Note: the PDK is modified. The flow below ran on ASAP7 with modified .lib files, in which the cells' delays, pin capacitances and power were randomly rescaled. The results are therefore not those of the original ASAP7. The other PDK files (.lef, .gds, wire RC) are unchanged.

[src/rtl/branch_resolve_queue.sv]
// In-order queue of in-flight branch predictions; resolves the oldest against execute outcome.
// Optional BRQ_STATS_EN adds saturating resolve/mispredict counters.
module branch_resolve_queue #(
  parameter int unsigned PC_WIDTH = 12,
  parameter int unsigned DEPTH    = 8
) (
  input  logic                         clock,
  input  logic                         reset,
  input  logic                         push_valid,
  input  logic [PC_WIDTH-1:0]          push_pc,
  input  logic                         push_pred,
  output logic                         push_ready,
  input  logic                         resolve_valid,
  input  logic                         resolve_taken,
  output logic                         resolve_ready,
  output logic                         update_valid,
  output logic [PC_WIDTH-1:0]          update_pc,
  output logic                         update_taken,
  output logic                         mispredict,
`ifdef BRQ_STATS_EN
  output logic [15:0]                  stat_resolved,
  output logic [15:0]                  stat_mispred,
`endif
  output logic [$clog2(DEPTH+1)-1:0]   count
);

  localparam int unsigned AW = $clog2(DEPTH);
  localparam int unsigned CW = $clog2(DEPTH+1);

  typedef enum logic {RUN = 1'b0, FLUSH = 1'b1} state_t;

  state_t              state, state_next;
  logic [PC_WIDTH-1:0] pc_mem   [DEPTH];
  logic                pred_mem [DEPTH];
  logic [AW-1:0]       head, tail;
  logic                push_fire, pop_fire, miss;

  assign push_fire = push_valid & push_ready;
  assign pop_fire  = resolve_valid & resolve_ready;
  assign miss      = pop_fire & (pred_mem[head] != resolve_taken);

  // Control state register
  always_ff @(posedge clock) begin
    if (reset) state <= RUN;
    else       state <= state_next;
  end

  always_comb begin
    state_next = state;
    case (state)
      RUN:     if (miss) state_next = FLUSH;
      FLUSH:   state_next = RUN;
      default: state_next = RUN;
    endcase
  end

  // Handshake readiness comes from registered occupancy only; held low while in reset
  always_comb begin
    push_ready    = 1'b0;
    resolve_ready = 1'b0;
    if (!reset && state == RUN) begin
      push_ready    = (count != CW'(DEPTH));
      resolve_ready = (count != CW'(0));
    end
  end

  // Storage is not reset; validity is carried by count
  always_ff @(posedge clock) begin
    if (push_fire && !miss) begin
      pc_mem[tail]   <= push_pc;
      pred_mem[tail] <= push_pred;
    end
  end

  always_ff @(posedge clock) begin
    if (reset) begin
      head         <= '0;
      tail         <= '0;
      count        <= '0;
      update_valid <= 1'b0;
      update_pc    <= '0;
      update_taken <= 1'b0;
      mispredict   <= 1'b0;
    end else begin
      update_valid <= pop_fire;
      mispredict   <= miss;
      if (pop_fire) begin
        update_pc    <= pc_mem[head];
        update_taken <= resolve_taken;
      end
      // A wrong prediction discards every younger entry and any same-cycle push
      if (miss) begin
        head  <= '0;
        tail  <= '0;
        count <= '0;
      end else begin
        if (push_fire) tail <= tail + AW'(1);
        if (pop_fire)  head <= head + AW'(1);
        case ({push_fire, pop_fire})
          2'b10:   count <= count + CW'(1);
          2'b01:   count <= count - CW'(1);
          default: count <= count;
        endcase
      end
    end
  end

`ifdef BRQ_STATS_EN
  always_ff @(posedge clock) begin
    if (reset) begin
      stat_resolved <= '0;
      stat_mispred  <= '0;
    end else begin
      if (pop_fire && stat_resolved != 16'hFFFF) stat_resolved <= stat_resolved + 16'd1;
      if (miss && stat_mispred != 16'hFFFF)      stat_mispred  <= stat_mispred + 16'd1;
    end
  end
`endif

endmodule

[config.mk]
export PLATFORM = asap7
export DESIGN_NAME = branch_resolve_queue
export DESIGN_NICKNAME = d
export VERILOG_FILES = /design/src/rtl/branch_resolve_queue.sv
export SDC_FILE = /design/constraint.sdc
export NUM_CORES = 1
export LEC_CHECK = 0
export ABC_AREA = 1
export BUFFER_PORTS_ARGS = -buffer_cell BUFx2_ASAP7_75t_R
export CAP_MARGIN = 20
export CORE_ASPECT_RATIO = 0.8
export CORE_MARGIN = 1
export CORE_UTILIZATION = 25
export CORNER = TC
export CTS_CLUSTER_SIZE = 10
export DETAILED_ROUTE_END_ITERATION = 8
export PLACE_DENSITY = 0.46
export RECOVER_POWER = 25
export SYNTH_ARGS = -nofsm -noshare
export SYNTH_HDL_FRONTEND = slang
export SYNTH_SLANG_ARGS = --single-unit
export TC_NLDM_LIB_FILES = /design/modified/asap7sc7p5t_AO_RVT_TT_nldm_211120.lib /design/modified/asap7sc7p5t_INVBUF_RVT_TT_nldm_220122.lib /design/modified/asap7sc7p5t_OA_RVT_TT_nldm_211120.lib /design/modified/asap7sc7p5t_SIMPLE_RVT_TT_nldm_211120.lib /design/modified/asap7sc7p5t_SEQ_RVT_TT_nldm_220123.lib
[constraint.sdc]
# times in ps, capacitances in fF
create_clock -name clock -period 510 [get_ports clock]
set_input_delay 51 -clock clock [delete_from_list [all_inputs] [get_ports clock]]
set_output_delay 51 -clock clock [all_outputs]
set_load 5 [all_outputs]
[asap7_excerpts/config.mk]
# Excerpt of asap7/config.mk
# A value set with ?= is a default, which the design's own settings replace.
export DONT_USE_CELLS          = *x1p*_ASAP7* *xp*_ASAP7*
export DONT_USE_CELLS          += SDF* ICG*
export IO_PLACER_H             ?= M4
export IO_PLACER_V             ?= M5
export MIN_ROUTING_LAYER       ?= M2
export MIN_CLK_ROUTING_LAYER   ?= M4
export MAX_ROUTING_LAYER       ?= M7
[asap7_excerpts/tech.lef]
# Excerpt of asap7/lef/asap7_tech_1x_201209.lef
LAYER M2
  TYPE ROUTING ;
  DIRECTION HORIZONTAL ;
  WIDTH 0.018 ;
  PITCH 0.045 0.036 ;
END M2
LAYER M3
  TYPE ROUTING ;
  DIRECTION VERTICAL ;
  PITCH 0.036 ;
  WIDTH 0.018 ;
END M3
LAYER M4
  TYPE ROUTING ;
  DIRECTION HORIZONTAL ;
  PITCH 0.048 ;
  WIDTH 0.024 ;
END M4
LAYER M5
  TYPE ROUTING ;
  DIRECTION VERTICAL ;
  PITCH 0.048 ;
  WIDTH 0.024 ;
END M5
LAYER M6
  TYPE ROUTING ;
  DIRECTION HORIZONTAL ;
  PITCH 0.064 ;
  WIDTH 0.032 ;
END M6
LAYER M7
  TYPE ROUTING ;
  DIRECTION VERTICAL ;
  PITCH 0.064 ;
  WIDTH 0.032 ;
  TYPE ROUTING ;
  DIRECTION VERTICAL ;
END M7
# Excerpt of asap7/lef/asap7sc7p5t_28_R_1x_220121a.lef
SITE asap7sc7p5t
  CLASS CORE ;
  SIZE 0.054 BY 0.270 ;
END asap7sc7p5t
[asap7_excerpts/setRC.tcl]
# Excerpt of asap7/setRC.tcl
# Resistance in kohm and capacitance in fF, per um of wire. Final timing uses extracted values instead.
set_layer_rc -layer M2 -resistance 4.62311E-02 -capacitance 1.84542E-01
set_layer_rc -layer M3 -resistance 3.63251E-02 -capacitance 1.53955E-01
set_layer_rc -layer M4 -resistance 2.03083E-02 -capacitance 1.89434E-01
set_layer_rc -layer M5 -resistance 1.93005E-02 -capacitance 1.71593E-01
set_layer_rc -layer M6 -resistance 1.18619E-02 -capacitance 1.76146E-01
set_layer_rc -layer M7 -resistance 1.25311E-02 -capacitance 1.47030E-01
set_wire_rc -signal -resistance 3.23151E-02 -capacitance 1.73323E-01
set_wire_rc -clock -resistance 5.13971E-02 -capacitance 1.44549E-01
[asap7_excerpts/modified/cells.lib]
/* modified .lib (not the original values) */
/* An excerpt, not the whole library; the values are the modified ones that the flow read. It holds,
   for a selection of cell families, the type with the most instances after synthesis of run 1. Some
   cells of the worst setup path after synthesis of run 1 are included. Delay tables are given for
   some arcs of that path, cut to the rows and columns near its slews and loads. The other tables
   are samples, cut to their first index points. Units and nominal conditions, the same in each
   file, are given once. Other cells, attributes and tables are omitted. */
/* /design/modified/asap7sc7p5t_AO_RVT_TT_nldm_211120.lib (modified) */
library (asap7sc7p5t_AO_RVT_TT_nldm_211120) {
  delay_model : table_lookup;
  capacitive_load_unit (1,ff);
  leakage_power_unit : "1pW";
  time_unit : "1ps";
  voltage_unit : "1V";
  input_threshold_pct_fall : 50;
  input_threshold_pct_rise : 50;
  nom_voltage : 0.7;
  output_threshold_pct_fall : 50;
  output_threshold_pct_rise : 50;
  slew_lower_threshold_pct_fall : 10;
  slew_lower_threshold_pct_rise : 10;
  slew_upper_threshold_pct_fall : 90;
  slew_upper_threshold_pct_rise : 90;
  lu_table_template (delay_template_7x7_x1) {
    variable_1 : input_net_transition;
    variable_2 : total_output_net_capacitance;
  }
  cell (AO21x1_ASAP7_75t_R) {
    area : 0.08748;
    leakage_power () {
      value : 106.773;
    }
    pin (Y) {
      direction : output;
      function : "(A1 * A2) + (B)";
      max_capacitance : 46.08;
      timing () {
        related_pin : "A1";
        timing_sense : positive_unate;
        timing_type : combinational;
        cell_rise (delay_template_7x7_x1) {
          index_1 ("5, 10");
          index_2 ("0.72, 1.44, 2.88");
          values ( \
            "25.2427, 30.1972, 39.2001", \
            "26.92, 31.8722, 40.8667" \
          );
        }
      }
    }
    pin (A1) {
      direction : input;
      capacitance : 0.378097;
    }
    pin (A2) {
      direction : input;
      capacitance : 0.387614;
    }
    pin (B) {
      direction : input;
      capacitance : 0.388101;
    }
  }
}
/* /design/modified/asap7sc7p5t_INVBUF_RVT_TT_nldm_220122.lib (modified) */
library (asap7sc7p5t_INVBUF_RVT_TT_nldm_211120) {
  lu_table_template (delay_template_7x7_x1) {
    variable_1 : input_net_transition;
    variable_2 : total_output_net_capacitance;
  }
  power_lut_template (power_template_7x7_x1) {
    variable_1 : input_transition_time;
    variable_2 : total_output_net_capacitance;
  }
  cell (BUFx2_ASAP7_75t_R) {
    area : 0.0729;
    leakage_power () {
      value : 139.155;
    }
    pin (Y) {
      direction : output;
      function : "A";
      max_capacitance : 92.16;
    }
    pin (A) {
      direction : input;
      capacitance : 0.518251;
    }
  }
  cell (BUFx6f_ASAP7_75t_R) {
    area : 0.1458;
    pin (Y) {
      direction : output;
      function : "A";
      max_capacitance : 184.32;
      timing () {
        related_pin : "A";
        timing_sense : positive_unate;
        timing_type : combinational;
        cell_rise (delay_template_7x7_x1) {
          index_1 ("20, 40, 80");
          index_2 ("5.76, 11.52, 23.04");
          values ( \
            "23.6815, 28.2192, 36.7145", \
            "29.094, 33.6817, 42.2194", \
            "36.4914, 41.1588, 49.7076" \
          );
        }
      }
    }
    pin (A) {
      direction : input;
      capacitance : 1.16678;
    }
  }
  cell (INVx1_ASAP7_75t_R) {
    area : 0.04374;
    leakage_power () {
      value : 43.485;
    }
    pin (Y) {
      direction : output;
      function : "!A";
      max_capacitance : 46.08;
      internal_power () {
        related_pin : "A";
        rise_power (power_template_7x7_x1) {
          index_1 ("5, 10, 20");
          index_2 ("0.72, 1.44");
          values ( \
            "0.091182, 0.0935678", \
            "0.0871777, 0.0894285", \
            "0.0857737, 0.0871965" \
          );
        }
      }
    }
    pin (A) {
      direction : input;
      capacitance : 0.51454;
    }
  }
  cell (INVx3_ASAP7_75t_R) {
    area : 0.0729;
    pin (Y) {
      direction : output;
      function : "!A";
      max_capacitance : 92.16;
      timing () {
        related_pin : "A";
        timing_sense : negative_unate;
        timing_type : combinational;
        cell_fall (delay_template_7x7_x1) {
          index_1 ("10, 20, 40");
          index_2 ("5.76, 11.52, 23.04");
          values ( \
            "19.0628, 29.5171, 50.2771", \
            "24.8507, 35.5917, 56.0927", \
            "33.1836, 46.7429, 68.0466" \
          );
        }
      }
    }
    pin (A) {
      direction : input;
      capacitance : 1.46649;
    }
  }
}
/* /design/modified/asap7sc7p5t_OA_RVT_TT_nldm_211120.lib (modified) */
library (asap7sc7p5t_OA_RVT_TT_nldm_211120) {
  lu_table_template (delay_template_7x7_x1) {
    variable_1 : input_net_transition;
    variable_2 : total_output_net_capacitance;
  }
  cell (OAI21x1_ASAP7_75t_R) {
    area : 0.11664;
    leakage_power () {
      value : 100.861;
    }
    pin (Y) {
      direction : output;
      function : "(!A1 * !A2) + (!B)";
      max_capacitance : 46.08;
      timing () {
        related_pin : "A1";
        timing_sense : negative_unate;
        timing_type : combinational;
        cell_rise (delay_template_7x7_x1) {
          index_1 ("5, 10");
          index_2 ("0.72, 1.44");
          values ( \
            "14.6709, 18.7176", \
            "16.825, 20.9123" \
          );
        }
      }
    }
    pin (A1) {
      direction : input;
      capacitance : 0.990036;
    }
    pin (A2) {
      direction : input;
      capacitance : 0.847722;
    }
    pin (B) {
      direction : input;
      capacitance : 1.11311;
    }
  }
}
/* /design/modified/asap7sc7p5t_SIMPLE_RVT_TT_nldm_211120.lib (modified) */
library (asap7sc7p5t_SIMPLE_RVT_TT_nldm_211120) {
  lu_table_template (delay_template_7x7_x1) {
    variable_1 : input_net_transition;
    variable_2 : total_output_net_capacitance;
  }
  power_lut_template (power_template_7x7_x1) {
    variable_1 : input_transition_time;
    variable_2 : total_output_net_capacitance;
  }
  cell (AND2x2_ASAP7_75t_R) {
    area : 0.08748;
    leakage_power () {
      value : 122.825;
    }
    pin (Y) {
      direction : output;
      function : "(A * B)";
      max_capacitance : 92.16;
    }
    pin (A) {
      direction : input;
      capacitance : 0.347995;
    }
    pin (B) {
      direction : input;
      capacitance : 0.378952;
    }
  }
  cell (AND3x1_ASAP7_75t_R) {
    area : 0.08748;
    pin (Y) {
      direction : output;
      function : "(A * B * C)";
      max_capacitance : 46.08;
      timing () {
        related_pin : "A";
        timing_sense : positive_unate;
        timing_type : combinational;
        cell_rise (delay_template_7x7_x1) {
          index_1 ("10, 20, 40");
          index_2 ("0.72, 1.44");
          values ( \
            "22.503, 26.2178", \
            "25.2831, 28.8912", \
            "30.0099, 33.7262" \
          );
        }
      }
    }
    pin (A) {
      direction : input;
      capacitance : 0.424624;
    }
    pin (B) {
      direction : input;
      capacitance : 0.398171;
    }
    pin (C) {
      direction : input;
      capacitance : 0.397649;
    }
  }
  cell (FAx1_ASAP7_75t_R) {
    area : 0.20412;
    leakage_power () {
      value : 258.871;
    }
    pin (CON) {
      direction : output;
      function : "(!A * !B) + (!A * !CI) + (!B * !CI)";
      max_capacitance : 46.08;
      timing () {
        related_pin : "A";
        timing_sense : negative_unate;
        timing_type : combinational;
        cell_rise (delay_template_7x7_x1) {
          index_1 ("5, 10, 20");
          index_2 ("0.72, 1.44, 2.88");
          values ( \
            "24.8695, 32.1649, 46.6758", \
            "26.9411, 34.306, 48.7992", \
            "30.6478, 38.0036, 52.5545" \
          );
        }
      }
    }
    pin (SN) {
      direction : output;
      function : "(A * B * !CI) + (A * !B * CI) + (!A * B * CI) + (!A * !B * !CI)";
      max_capacitance : 46.08;
    }
    pin (A) {
      direction : input;
      capacitance : 1.51638;
    }
    pin (B) {
      direction : input;
      capacitance : 1.65727;
    }
    pin (CI) {
      direction : input;
      capacitance : 1.2404;
    }
  }
  cell (NAND2x1_ASAP7_75t_R) {
    area : 0.08748;
    leakage_power () {
      value : 100.359;
    }
    pin (Y) {
      direction : output;
      function : "(!A) + (!B)";
      max_capacitance : 46.08;
      timing () {
        related_pin : "A";
        timing_sense : negative_unate;
        timing_type : combinational;
        cell_rise (delay_template_7x7_x1) {
          index_1 ("20, 40");
          index_2 ("0.72, 1.44");
          values ( \
            "22.051, 26.2563", \
            "29.8641, 35.4484" \
          );
        }
      }
    }
    pin (A) {
      direction : input;
      capacitance : 1.00999;
    }
    pin (B) {
      direction : input;
      capacitance : 1.01014;
    }
  }
  cell (NOR2x1_ASAP7_75t_R) {
    area : 0.08748;
    leakage_power () {
      value : 90.2691;
    }
    pin (Y) {
      direction : output;
      function : "(!A * !B)";
      max_capacitance : 46.08;
      timing () {
        related_pin : "A";
        timing_sense : negative_unate;
        timing_type : combinational;
        cell_rise (delay_template_7x7_x1) {
          index_1 ("10, 20");
          index_2 ("0.72, 1.44");
          values ( \
            "11.8069, 14.9027", \
            "14.4205, 17.8654" \
          );
        }
      }
      internal_power () {
        related_pin : "B";
        rise_power (power_template_7x7_x1) {
          index_1 ("5, 10");
          index_2 ("0.72, 1.44");
          values ( \
            "0.184746, 0.188366", \
            "0.178889, 0.18446" \
          );
        }
      }
    }
    pin (A) {
      direction : input;
      capacitance : 0.771047;
    }
    pin (B) {
      direction : input;
      capacitance : 0.783229;
    }
  }
  cell (OR2x2_ASAP7_75t_R) {
    area : 0.08748;
    leakage_power () {
      value : 112.639;
    }
    pin (Y) {
      direction : output;
      function : "(A) + (B)";
      max_capacitance : 92.16;
      timing () {
        related_pin : "A";
        timing_sense : positive_unate;
        timing_type : combinational;
        cell_rise (delay_template_7x7_x1) {
          index_1 ("5, 10, 20");
          index_2 ("1.44, 2.88");
          values ( \
            "32.3339, 38.2297", \
            "35.4169, 41.3406", \
            "41.3017, 47.1489" \
          );
        }
      }
    }
    pin (A) {
      direction : input;
      capacitance : 0.516851;
    }
    pin (B) {
      direction : input;
      capacitance : 0.531179;
    }
  }
  cell (XOR2x2_ASAP7_75t_R) {
    area : 0.16038;
    leakage_power () {
      value : 165.114;
    }
    pin (Y) {
      direction : output;
      function : "(A * !B) + (!A * B)";
      max_capacitance : 92.16;
      timing () {
        related_pin : "A";
        timing_sense : positive_unate;
        timing_type : combinational;
        when : "!B";
        cell_rise (delay_template_7x7_x1) {
          index_1 ("5, 10, 20");
          index_2 ("1.44, 2.88");
          values ( \
            "25.757, 30.1253", \
            "27.1058, 31.4711", \
            "29.6069, 33.9518" \
          );
        }
      }
    }
    pin (A) {
      direction : input;
      capacitance : 0.663003;
    }
    pin (B) {
      direction : input;
      capacitance : 0.699862;
    }
  }
}
/* /design/modified/asap7sc7p5t_SEQ_RVT_TT_nldm_220123.lib (modified) */
library (asap7sc7p5t_SEQ_RVT_TT_nldm_220123) {
  lu_table_template (delay_template_7x7) {
    variable_1 : input_net_transition;
    variable_2 : total_output_net_capacitance;
  }
  power_lut_template (passive_power_template_7x1) {
    variable_1 : input_transition_time;
  }
  cell (DFFHQNx1_ASAP7_75t_R) {
    area : 0.2916;
    leakage_power () {
      value : 133.247;
    }
    pin (QN) {
      direction : output;
      function : "IQN";
      max_capacitance : 46.08;
      timing () {
        related_pin : "CLK";
        timing_sense : non_unate;
        timing_type : rising_edge;
        cell_rise (delay_template_7x7) {
          index_1 ("5, 10");
          index_2 ("1.44, 2.88, 5.76");
          values ( \
            "57.9695, 66.8583, 81.7628", \
            "59.9085, 68.7991, 83.7016" \
          );
        }
      }
    }
    pin (CLK) {
      direction : input;
      capacitance : 0.484231;
      internal_power () {
        when : "(!D * !QN)";
        fall_power (passive_power_template_7x1) {
          index_1 ("5, 10, 20");
          values ( \
            "0.476285, 0.473436, 0.46854" \
          );
        }
      }
    }
    pin (D) {
      direction : input;
      capacitance : 0.569998;
    }
    ff (IQN,IQNN) {
      clocked_on : "CLK";
      next_state : "!D";
    }
  }
}
# results with the modified .lib
==> Yosys cells after proc, flatten, opt, wreduce, memory -nomap -nowiden <==
Memories as Yosys holds them, arrays and structs flattened. A register that Yosys moved wholly into a read port is not among the register bits.
Cells that the tools add are included.
{ "totals": {"mem_count": 2, "out_inout_bits": 21, "ramBits": 104, "word_cells": 37, "reg_bits": 14} }
{ "op_classes": {"reduce_logical": 7, "n_eq_ne": 4, "n_addsub": 4, "muxes": 9, "n_bitwise": 4} }
{ "memory_table": {"columns": ["name", "depth", "word_bits", "rd", "rd_clocked_by_memory_dff", "wr", "line_no", "rtl"], "rows": [
  ["pc_mem", 8, 12, 1, 1, 1, "33", "logic [PC_WIDTH-1:0] pc_mem [DEPTH];"],
  ["pred_mem", 8, 1, 1, 1, 1, "34", "logic pred_mem [DEPTH];"]
]} }
{ "op_table": {"columns": ["cell", "count"], "rows": [
  ["$pmux 4 s2", 1],
  ["$add 3x1->3 const B", 2],
  ["$mux 3", 2],
  ["$mux 1", 5],
  ["$add 4x1->4 const B", 1],
  ["$ne 4x4->1 const B", 1],
  ["$reduce_bool 4->1", 1],
  ["$sub 4x1->4 const B", 1],
  ["$and 1x1->1", 3],
  ["$eq 2x1->1 const B", 1],
  ["$eq 2x2->1 const B", 1],
  ["$logic_and 1x1->1", 2],
  ["$logic_not 1->1", 2],
  ["$pmux 1 s2", 1],
  ["$reduce_bool 2->1", 1],
  ["$reduce_or 2->1", 1],
  ["$ne 1x1->1", 1],
  ["$not 1->1", 1]
]} }

==> Logic depth before layout (Yosys ltp) <==
Gate-level depths: netlist of run 1.
{ "logic_depth": {"ltp_word": 9, "ltp_mapped": 12, "ltp_nobuf": 11} }

==> Least setup slack after synthesis of run 1 <==
No wires, ideal clock.
{ "synth_path": {"path_kind": "reg2reg", "start": "register count[3]", "end": "memory pc_mem[3][7]", "setup_slack_ps": 139.8, "arrival_ps": 346.5, "required_ps": 486.3, "path_stages_with_launch": 11, "n_path_buf": 2, "cell_sequence": "DFFHQNx1 > INVx3 > NAND2x1 > AND3x1 > BUFx2 > AND2x2 > INVx1 > NOR3x2 > BUFx6f > NOR2x1 > NOR2x1"} }
{ "synth_via": {"elab_chain_len": 8, "elab_cells_between_ends": 11, "cone_classes": "eq/ne: 1; mux: 4; bitwise: 3; reduce/logical: 3"} }
{ "synth_lines": {"columns": ["element", "line_no", "rtl"], "rows": [
  ["start, declared", "24", "output logic [$clog2(DEPTH+1)-1:0] count"],
  ["start signal, assigned", "100", "2'b10: count <= count + CW'(1);"],
  ["start signal, assigned", "101", "2'b01: count <= count - CW'(1);"],
  ["start signal, assigned", "102", "default: count <= count;"],
  ["$reduce_bool 4->1", "63", "resolve_ready = (count != CW'(0));"],
  ["$mux 1", "61", "if (!reset && state == RUN) begin"],
  ["$and 1x1->1", "39", "assign pop_fire = resolve_valid & resolve_ready;"],
  ["$and 1x1->1", "40", "assign miss = pop_fire & (pred_mem[head] != resolve_taken);"],
  ["$logic_not 1->1", "69", "if (push_fire && !miss) begin"],
  ["$logic_and 1x1->1 (*)", "69", null],
  ["$mux 1 (*)", "69", null],
  ["$mux 1 (not written as such) (*)", "70", "pc_mem[tail] <= push_pc;"],
  ["end, declared", "33", null]
]} }
Every way passes the cells marked *; elsewhere a longest branch is shown, timed or not.

==> Worst setup path in the final report of run 1 <==
{ "layout_path": {"start": "register count[1]", "end": "memory pc_mem[7][3]"} }
Same word-level chain as after synthesis.

==> Use of the excerpt's cells after synthesis of run 1 <==
{ "synth_cell_usage": {"columns": ["cell", "count", "total_area_um2"], "rows": [
  ["NOR2x1", 227, 19.858],
  ["INVx1", 152, 6.648],
  ["DFFHQNx1", 133, 38.783],
  ["BUFx2", 52, 3.791],
  ["AO21x1", 50, 4.374],
  ["AND2x2", 24, 2.100],
  ["NAND2x1", 20, 1.750],
  ["AND3x1", 10, 0.875],
  ["BUFx6f", 9, 1.312],
  ["XOR2x2", 4, 0.642],
  ["OAI21x1", 3, 0.350],
  ["INVx3", 2, 0.146],
  ["FAx1", 1, 0.204],
  ["OR2x2", 1, 0.087],
  ["types not in the excerpt (16)", 186, 30.414],
  ["all cells", 874, 111.333]
]} }

==> Worst setup path after synthesis of run 1, arc by arc <==
No wires, ideal clock.
{ "synth_path_start": {"path_kind": "reg2reg", "launch_clock_arrival_ps": 0.0} }
{ "synth_arcs": {"columns": ["cell", "arc", "edges", "in_slew_ps", "output_load_fF", "arc_delay_ps"], "rows": [
  ["DFFHQNx1", "CLK->QN", "rise->rise", 0.0, 2.17, 60.5],
  ["INVx3", "A->Y", "rise->fall", 34.8, 6.95, 33.6],
  ["NAND2x1", "A->Y", "fall->rise", 38.7, 0.80, 30.0],
  ["AND3x1", "A->Y", "rise->rise", 29.9, 0.52, 26.6],
  ["BUFx2", "A->Y", "rise->rise", 11.2, 3.92, 26.6],
  ["AND2x2", "B->Y", "rise->rise", 22.6, 4.43, 30.8],
  ["INVx1", "A->Y", "rise->fall", 23.9, 6.41, 51.8],
  ["NOR3x2", "B->Y", "fall->rise", 76.1, 3.52, 30.9],
  ["BUFx6f", "A->Y", "rise->rise", 40.7, 7.83, 30.9],
  ["NOR2x1", "B->Y", "rise->fall", 17.8, 0.77, 12.1],
  ["NOR2x1", "A->Y", "fall->rise", 16.2, 0.57, 12.7]
]} }
{ "synth_capture": {"arrival_ps": 346.5, "required_ps": 486.3, "setup_slack_ps": 139.8} }

# results with the modified .lib
==> impl_metrics.env, run 1 <==
export IMPL_cts_tree="done"
export IMPL_p_total_uw=1001
export IMPL_crit_path_end_kind="flop"
export IMPL_ys_warn_count=1
export IMPL_critical_path_class="flop to flop"
export IMPL_clk_pin_slew_ps=13
export IMPL_clock_latency_ps=84
export IMPL_synth_cell_type_count=30
export IMPL_fp_dieW_um=25.59
export IMPL_detail_route_iter0_violations=95
export IMPL_path_buf_inv=2
export IMPL_antennaDiodeCount=0
export IMPL_fin_crit_sh_pct=87.83
export IMPL_grt_usage_pct=5.714
export IMPL_place_ws_ps=80.24
export IMPL_slew_headroom_pct=36.69
export IMPL_leakage_uw=0.08373
export IMPL_run_status="complete, no violations"
export IMPL_cts_sinks=133
export IMPL_cts_hold_buf=0
export IMPL_h_tree_depth=4
export IMPL_drc=0
export IMPL_vias=6594
export IMPL_firstDrtPassIters=4
export IMPL_max_freq_ghz=2.232
export IMPL_core_area_um2=438.6
export IMPL_portBuffers=38
export IMPL_die_area_um2=534.2
export IMPL_start_kind="flop"
export IMPL_finalWirelength_mm=2.466
export IMPL_grt_pass1_wl_mm=3.634
export IMPL_core_rowCount=69
export IMPL_syn_num_nets=893
export IMPL_ir_worst_vdd_mv=2.493
export IMPL_syn_inst=874
export IMPL_seq_area_um2=38.78
export IMPL_grt_pass1_vias=6096
export IMPL_period_needed_ps=448.0
export IMPL_drive_above_1_share_pct=15.57
export IMPL_cts_root_buffer="BUFx8"
export IMPL_hpwlAfterDp_mm=1.619
export IMPL_crit_chain="AND3x4 -> INVx2 -> OAI21x1 -> NOR2x1 -> INVx8 -> NOR3x2 -> NOR2x2 -> NOR2x1 -> NOR2x2"
export IMPL_ys_seq_area_share_pct=34.83
export IMPL_gr_total_overflow=0
export IMPL_via_per_inst=6.396
export IMPL_cts_resized=0
export IMPL_multi_input_area_um2=60.10
export IMPL_setup_violations=0
export IMPL_crit_path_max_fanout=26
export IMPL_finalWorstSetupSlack_ps=62.04
export IMPL_final_cell_mix="229 x NOR2x1, 159 x INVx1, 133 x DFFHQNx1, 101 x NOR3x1, 50 x AO21x1"
export IMPL_final_core_utilization_pct=27.44
export IMPL_worstMarginPinSlew_ps=202.6
export IMPL_antenna_left=0
export IMPL_clockBufferDepth=2
export IMPL_slowest_delay_ps=78
export IMPL_cp_top_family="simple AND/OR/NAND/NOR gates"
export IMPL_critPathSlowestCell="NOR2x2"
export IMPL_synth_area_per_cell_um2=0.1274
export IMPL_layout_nets=900
export IMPL_syn_to_final_growth_pct=8.106
export IMPL_cap_violations=0
export IMPL_layout_commonest_cell="NOR2x1"
export IMPL_cp_arrival_ps=515
export IMPL_grt_max_degree=53
export IMPL_hold_class="input pin to flop"
export IMPL_rsz0062_at_grt="no"
export IMPL_avgRoutedWirePerCell_um=2.392
export IMPL_report_final_hold_viol_count=0
export IMPL_cts_buffers=17
export IMPL_ios=39
export IMPL_syn_area_um2=111.3
export IMPL_gp_congestion=0.5316
export IMPL_skew_ps=5.710
export IMPL_start_util_pct=25.38
export IMPL_required_ps=577
export IMPL_fin_setup_tns_ps=0
export IMPL_cts_setup_buffers=0
export IMPL_die_h_um=20.87
export IMPL_power_density_nw_per_um2=8319
export IMPL_synth_seq_cells=133
export IMPL_fillers=1924
export IMPL_drv_slew=0
[sequential cells by signal, summed over array words and instances, names as in the netlist, named ones only]
| signal | cells |
|---|---|
| update_valid | 1 |
| update_taken | 1 |
| state | 1 |
| pc_mem | 96 |
| pred_mem | 8 |
| mispredict | 1 |
| update_pc | 12 |
| head | 3 |
| tail | 3 |
| count | 4 |
[cell usage after synthesis, drive strengths merged]
master	number	area share [%]
NOR2	243	20
INV	157	6.3
DFFHQN	133	35
NOR3	109	17
BUF	63	4.7
AO21	50	3.9
AND2	25	2.0
AOI221	23	4.2
NAND2	22	1.8
AOI21	13	1.4
AND3	11	0.97
AOI22	11	1.4
XOR2	4	0.58
OAI21	3	0.31
OA21	2	0.18
AOI211	1	0.16
FA	1	0.18
OA211	1	0.10
OR2	1	0.079
XNOR2	1	0.14
[cell families after synthesis]
group                      count (synthesis)  share of synthesized area (%)
and+or+nand+nor                          411                          41.47
buffers and inverters                    220                          11.08
DFF                                      133                          34.83
AOI/OAI and AO/OA                        104                          11.71
xor gates and xnor gates                   5                         0.7203
adders and majority gates                  1                         0.1833
[per-stage QoR]
stage	hold WS (ps)	area, um2	cells
after floorplan	47.96	111.3	874
after global placement	80.27	114.2	1000
after detailed placement	79.98	114.2	1000
after CTS	5.815	120.5	1031
after global routing	6.259	120.4	1031
final	7.015	120.4	1031
[where the power goes]
part	internal, uW	total (uW)	switching [uW]	leakage [uW]
Clock	128	268	140	0.00956
Sequential	364	391	27.5	0.0172
Combinational	126	342	216	0.0570
[final timing paths]
kind | startpoint | end | slack (ps) | cells past startpoint
hold / removal | resolve_taken | mispredict | 7 | 3
setup / recovery | count[1] | pc_mem[7][3] | 62 | 9
setup reg to reg | count[1] | pc_mem[7][3] | 62 | 9
hold reg to reg | pc_mem[5][1] | pc_mem[5][1] | 81 | 3
[worst reg2reg max path, stage by stage, from the launching register on]
cell	delay, ps
DFFHQNx1	68
AND3x4	34
INVx2	13
OAI21x1	22
NOR2x1	49
INVx8	48
NOR3x2	63
NOR2x2	80
NOR2x1	40
NOR2x2	15
[area by class of cell]
class | count | area share, %
clock buffer | 21 | 4.797
timing repair buffer | 51 | 3.392
inverter | 157 | 5.839
sequential | 133 | 32.22
multi-input combinational | 521 | 49.93
clock inverter | 10 | 0.4724
tap | 138 | 3.343
[layer usage]
| layer | wire length, um | global-route usage, % | vias to the layer above | share of wire (%) |
|---|---|---|---|---|
| M1 | - | - | 2700 | - |
| M2 | 1207 | 14.60 | 3667 | 49 |
| M3 | 1113 | 10.58 | 181 | 45 |
| M4 | 105 | 1.473 | 46 | 4.3 |
| M5 | 40 | 1.212 | 0 | 1.6 |
| M6 | 0 | 0 | 0 | 0 |
| M7 | 0 | 0 | - | 0 |
(Power assumes the default switching activity.)
==> inputs of run 2 (changes only) <==
Settings changed: ABC_AREA 1 to 0.
# results with the modified .lib
==> impl_metrics.env, run 2 <==
export IMPL_run_status="complete, no violations"
export IMPL_synthAdderAreaFrac_pct=0.2064
export IMPL_cp_arrival_ps=558
export IMPL_final_core_utilization_pct=26.05
export IMPL_clockBufferDepth=2
export IMPL_synth_cell_type_count=33
export IMPL_regMostFlops="pc_mem"
export IMPL_reg_largest_list="pc_mem x96, update_pc x12, pred_mem x8"
export IMPL_crit_path_end_kind="flop"
export IMPL_grt_pass1_wl_mm=3.423
export IMPL_ys_warn_count=1
export IMPL_synth_area_per_cell_um2=0.1187
export IMPL_setup_violations=0
export IMPL_power_density_nw_per_um2=7989
export IMPL_syn_area_um2=98.91
export IMPL_core_area_um2=389.5
export IMPL_portBuffers=38
export IMPL_gp_congestion=0.5293
export IMPL_syn_to_final_growth_pct=2.565
export IMPL_fp_dieW_um=24.24
export IMPL_clock_latency_ps=83
export IMPL_worstMarginPinSlew_ps=271.4
export IMPL_leakage_uw=0.07513
export IMPL_largest_reg_flops=96
export IMPL_avgRoutedWirePerCell_um=2.651
export IMPL_report_final_hold_viol_count=0
export IMPL_cts_hold_buf=0
export IMPL_cts_sinks=133
export IMPL_start_util_pct=25.39
export IMPL_synth_seq_cells=133
export IMPL_hold_class="input pin to flop"
export IMPL_clk_pin_slew_ps=14
export IMPL_cts_resized=0
export IMPL_synth_comb_area_leader="compound AO/OA/AOI/OAI gates"
export IMPL_hold_ws_ps=7.440
export IMPL_fin_setup_tns_ps=0
export IMPL_ys_seq_area_share_pct=39.21
export IMPL_syn_inst=833
export IMPL_crit_path_max_fanout=99
export IMPL_slew_headroom_pct=15.19
export IMPL_grt_max_degree=100
export IMPL_hpwlAfterDp_mm=1.501
export IMPL_synth_xor_xnor_area_share_pct=0.6486
export IMPL_synthSimpleGateAreaFrac_pct=17.01
export IMPL_r2r_setup_slack_ps=25
export IMPL_h_tree_depth=4
export IMPL_synth_most_common_cell="BUFx2"
export IMPL_drc=0
export IMPL_critical_path_class="flop to flop"
export IMPL_die_h_um=19.79
export IMPL_synth_compound_area_share_pct=23.91
export IMPL_antennaDiodeCount=0
export IMPL_drv_slew=0
export IMPL_cts_buffers=17
export IMPL_max_freq_ghz=2.060
export IMPL_synth_largest_area_cell="DFFHQNx1"
export IMPL_detail_route_iter0_violations=194
export IMPL_finalWirelength_mm=2.338
export IMPL_drive_above_1_share_pct=28.99
export IMPL_min_path_cells=2
export IMPL_ios=39
export IMPL_vias=6609
export IMPL_min_from="push_pred"
export IMPL_syn_num_nets=852
export IMPL_period_needed_ps=485.4
export IMPL_cts_tree="done"
export IMPL_layout_nets=759
export IMPL_cts_root_buffer="BUFx8"
export IMPL_r2r_start="head[0]"
export IMPL_antenna_left=0
export IMPL_rsz0062_at_grt="no"
export IMPL_gr_total_overflow=0
export IMPL_rr_endpoint="update_pc[5]"
export IMPL_grt_usage_pct=5.952
export IMPL_final_cell_mix="132 x DFFHQNx1, 128 x INVx1, 85 x AO32x1, 69 x OA211x2, 60 x NAND2x1"
export IMPL_grt_pass1_vias=5736
export IMPL_fillers=1726
export IMPL_core_rowCount=65
export IMPL_start_kind="flop"
export IMPL_required_ps=582
export IMPL_cap_violations=0
export IMPL_ir_worst_vdd_mv=3.298
export IMPL_fin_crit_sh_pct=95.18
export IMPL_via_per_inst=7.493
export IMPL_r2r_cells=5
export IMPL_synth_ff_type="DFFHQNx1"
export IMPL_synthTopCellsByArea="DFFHQNx1 39%, BUFx2 12%, AO32x1 10%"
export IMPL_hold_end="pred_mem[2]"
export IMPL_skew_ps=7.493
export IMPL_layout_commonest_cell="DFFHQNx1"
export IMPL_die_area_um2=479.7
export IMPL_cts_setup_buffers=0
export IMPL_synth_top_cell_area_share_pct=39.21
export IMPL_netlist_top_cells_count="161 x BUFx2, 133 x DFFHQNx1, 126 x INVx1"
export IMPL_firstDrtPassIters=4
export IMPL_synth_async_reset_ratio_pct=0
[run 2: kinds of logic after synthesis]
| family | count (synthesis) |
|---|---|
| DFF | 133 |
| adders and majority gates | 1 |
| buffers and inverters | 303 |
| xor gates and xnor gates | 4 |
| and+or+nand+nor | 187 |
| AOI/OAI and AO/OA | 205 |
[run 2: worst max-delay path by stage]
stage | slack [ps] | cells after the start | startpoint | end
floorplan | 51 | 8 | count[3] | pc_mem[1][3]
global placement | 40 | 6 | count[0] | pc_mem[1][8]
detailed placement | 38 | 6 | count[0] | pc_mem[1][9]
CTS | 31 | 6 | count[0] | pc_mem[1][11]
global route | 12 | 6 | head[0] | update_pc[6]
finish | 25 | 5 | head[0] | update_pc[5]
[run 2: routing by layer]
metal  track usage [%]  wire, um
M2               15.07      1078
M3               10.73      1033
M4               1.858       169
M5               1.472        57
M6                   0         0
M7                   0         0
[run 2: area by class of cell]
cell class | count | area, um2 | share of cell area (%)
Clock buffer | 19 | 5.540 | 5.461
Clock inverter | 12 | 1.341 | 1.322
Sequential cell | 133 | 38.81 | 38.26
Tap cell | 130 | 3.791 | 3.737
Multi-Input combinational cell | 397 | 41.32 | 40.73
Timing Repair Buffer | 62 | 4.986 | 4.915
Inverter | 129 | 5.657 | 5.576
[run 2: critical path, stage by stage, from the launching register on]
cell and delay, ps:
DFFHQNx3 73, BUFx4 84, OA211x2 107, OR3x1 62
AO21x1 46, OA211x2 56
[run 2: metrics by stage]
step | instance area [um2] | worst slack (ps) | instances | total power (uW)
2_1_floorplan | 98.91 | 51.17 | 833 | 532.4
3_3_place_gp | 94.73 | 39.53 | 851 | 536.0
3_5_place_dp | 94.73 | 38.02 | 851 | 535.9
4_1_cts | 101.6 | 31.12 | 882 | 815.4
5_1_grt | 101.4 | 12.03 | 882 | 839.7
6_report | 101.4 | 24.60 | 882 | 810.5
[run 2: power breakdown]
part	internal (uW)	leakage, uW	switching [uW]	total [uW]
registers	327	0.0172	24.8	352
clock network	130	0.0100	151	282
logic	81.9	0.0479	94.7	177
==> inputs of run 3 (changes only) <==
Settings changed: CTS_BUF_LIST set to BUFx4_ASAP7_75t_R BUFx8_ASAP7_75t_R BUFx16f_ASAP7_75t_R.
# results with the modified .lib
==> impl_metrics.env, run 3 (synthesis results as in run 2) <==
export IMPL_grt_usage_pct=5.952
export IMPL_cts_sinks=133
export IMPL_portBuffers=38
export IMPL_final_cell_mix="132 x DFFHQNx1, 128 x INVx1, 85 x AO32x1, 69 x OA211x2, 60 x NAND2x1"
export IMPL_cap_violations=0
export IMPL_final_cells=882
export IMPL_leakage_uw=0.07494
export IMPL_antenna_left=0
export IMPL_seqPwrFrac_pct=43.6
export IMPL_grt_pass1_wl_mm=3.423
export IMPL_syn_to_final_growth_pct=2.447
export IMPL_cp_common_cell="OA211x2"
export IMPL_grtUsagem2_pct=15.07
export IMPL_report_final_hold_viol_count=0
export IMPL_layout_nets=759
export IMPL_max_freq_ghz=2.060
export IMPL_fin_setup_tns_ps=0
export IMPL_crit_path_max_fanout=99
export IMPL_hpwlAfterDp_mm=1.501
export IMPL_via_per_inst=7.493
export IMPL_grt_max_degree=100
export IMPL_drc=0
export IMPL_reg_largest_list="pc_mem x96, update_pc x12, pred_mem x8"
export IMPL_crit_chain="BUFx4 -> OA211x2 -> OR3x1 -> AO21x1 -> OA211x2"
export IMPL_gr_total_overflow=0
export IMPL_cp_arrival_ps=558
export IMPL_gp_congestion=0.5293
export IMPL_p_clk_share_pct=34.5
export IMPL_combPwrFrac_pct=21.9
export IMPL_start_kind="flop"
export IMPL_ios=39
export IMPL_busiest_layer="M2"
export IMPL_worstMarginPinSlew_ps=271.4
export IMPL_intPower_uw=536.7
export IMPL_hold_ws_ps=7.430
export IMPL_skew_ps=7.500
export IMPL_p_sw_uw=270.7
export IMPL_cts_root_buffer="BUFx8"
export IMPL_fillers=1726
export IMPL_period_needed_ps=485.4
export IMPL_grt_use_m3_pct=10.73
export IMPL_setup_violations=0
export IMPL_crit_path_end_kind="flop"
export IMPL_core_rowCount=65
export IMPL_required_ps=582
export IMPL_die_h_um=19.79
export IMPL_finalWorstSetupSlack_ps=24.60
export IMPL_final_core_utilization_pct=26.02
export IMPL_clockBufferDepth=2
export IMPL_largest_reg_flops=96
export IMPL_grt_pass1_vias=5736
export IMPL_avgRoutedWirePerCell_um=2.651
export IMPL_critPathSlowestCell="OA211x2"
export IMPL_run_status="complete, no violations"
export IMPL_clock_latency_ps=83
export IMPL_h_tree_depth=4
export IMPL_regMostFlops="pc_mem"
export IMPL_drv_slew=0
export IMPL_vias=6609
export IMPL_core_area_um2=389.5
export IMPL_hold_class="input pin to flop"
export IMPL_fin_crit_sh_pct=95.18
export IMPL_finalWirelength_mm=2.338
export IMPL_power_density_nw_per_um2=7968
export IMPL_antennaDiodeCount=0
export IMPL_detail_route_iter0_violations=194
export IMPL_dp_cells=851
export IMPL_firstDrtPassIters=4
export IMPL_layout_commonest_cell="DFFHQNx1"
export IMPL_rsz0062_at_grt="no"
export IMPL_cts_tree="done"
export IMPL_cts_hold_buf=0
export IMPL_cts_buffers=17
export IMPL_start_util_pct=25.39
export IMPL_clk_pin_slew_ps=14
export IMPL_drive_above_1_share_pct=28.99
export IMPL_slew_headroom_pct=15.19
export IMPL_slowest_delay_ps=107
export IMPL_place_ws_ps=38.02
export IMPL_die_area_um2=479.7
export IMPL_cts_resized=0
export IMPL_gr_usage_m4_pct=1.858
export IMPL_swShare_pct=33.53
export IMPL_fp_dieW_um=24.24
export IMPL_ir_worst_vdd_mv=3.296
export IMPL_cts_setup_buffers=0
export IMPL_critical_path_class="flop to flop"
-- run 3: cell types whose count changed in the layout (fill, tap and decap cells not counted) --
cell / before / now
BUFx4f: 2 / 0
INVx2: 1 / 3
-- run 3: area by class of cell --
type	instances	area [um2]	area share, %
Clock buffer	17	5.307	5.237
Clock inverter	14	1.458	1.439
Inverter	129	5.657	5.583
Multi-Input combinational cell	397	41.32	40.78
Sequential cell	133	38.81	38.30
Tap cell	130	3.791	3.741
Timing Repair Buffer	62	4.986	4.921
-- run 3: power by group through the flow --
stage / Combinational [uW] / Sequential (uW) / Clock [uW]
2_1_floorplan: 175 / 358 / 0
3_3_place_gp: 176 / 360 / 0
3_5_place_dp: 176 / 360 / 0
4_1_cts: 176 / 353 / 283
5_1_grt: 189 / 355 / 293
6_report: 177 / 352 / 279
-- run 3: worst max-delay path, delay by kind of cell (launching register included) --
kind	cells	cell delay, ps
DFF	1	73
and+or+nand+nor	1	62
buffers and inverters	1	84
AOI/OAI and AO/OA	3	210
-- run 3: metal layers --
| layer | vias to the layer above | routed length [um] |
|---|---|---|
| M1 | 2566 | - |
| M4 | 42 | 169 |
| M6 | 0 | 0 |
| M5 | 0 | 57 |
| M2 | 3686 | 1078 |
| M7 | - | 0 |
| M3 | 315 | 1033 |
-- run 3: worst paths after layout --
kind / cells past startpoint / start / endpoint / slack, ps
hold / removal: 2 / push_pred / pred_mem[2] / 7
setup reg to reg: 5 / head[0] / update_pc[5] / 25
hold reg to reg: 1 / count[1] / count[1] / 84
setup / recovery: 5 / head[0] / update_pc[5] / 25
-- run 3: metrics by stage --
step                      power [uW]  instance area (um2)
after floorplan                532.4                98.91
after global placement         536.0                94.73
after detailed placement       535.9                94.73
after CTS                      812.3                101.5
after global routing           836.6                101.3
final                          807.4                101.3
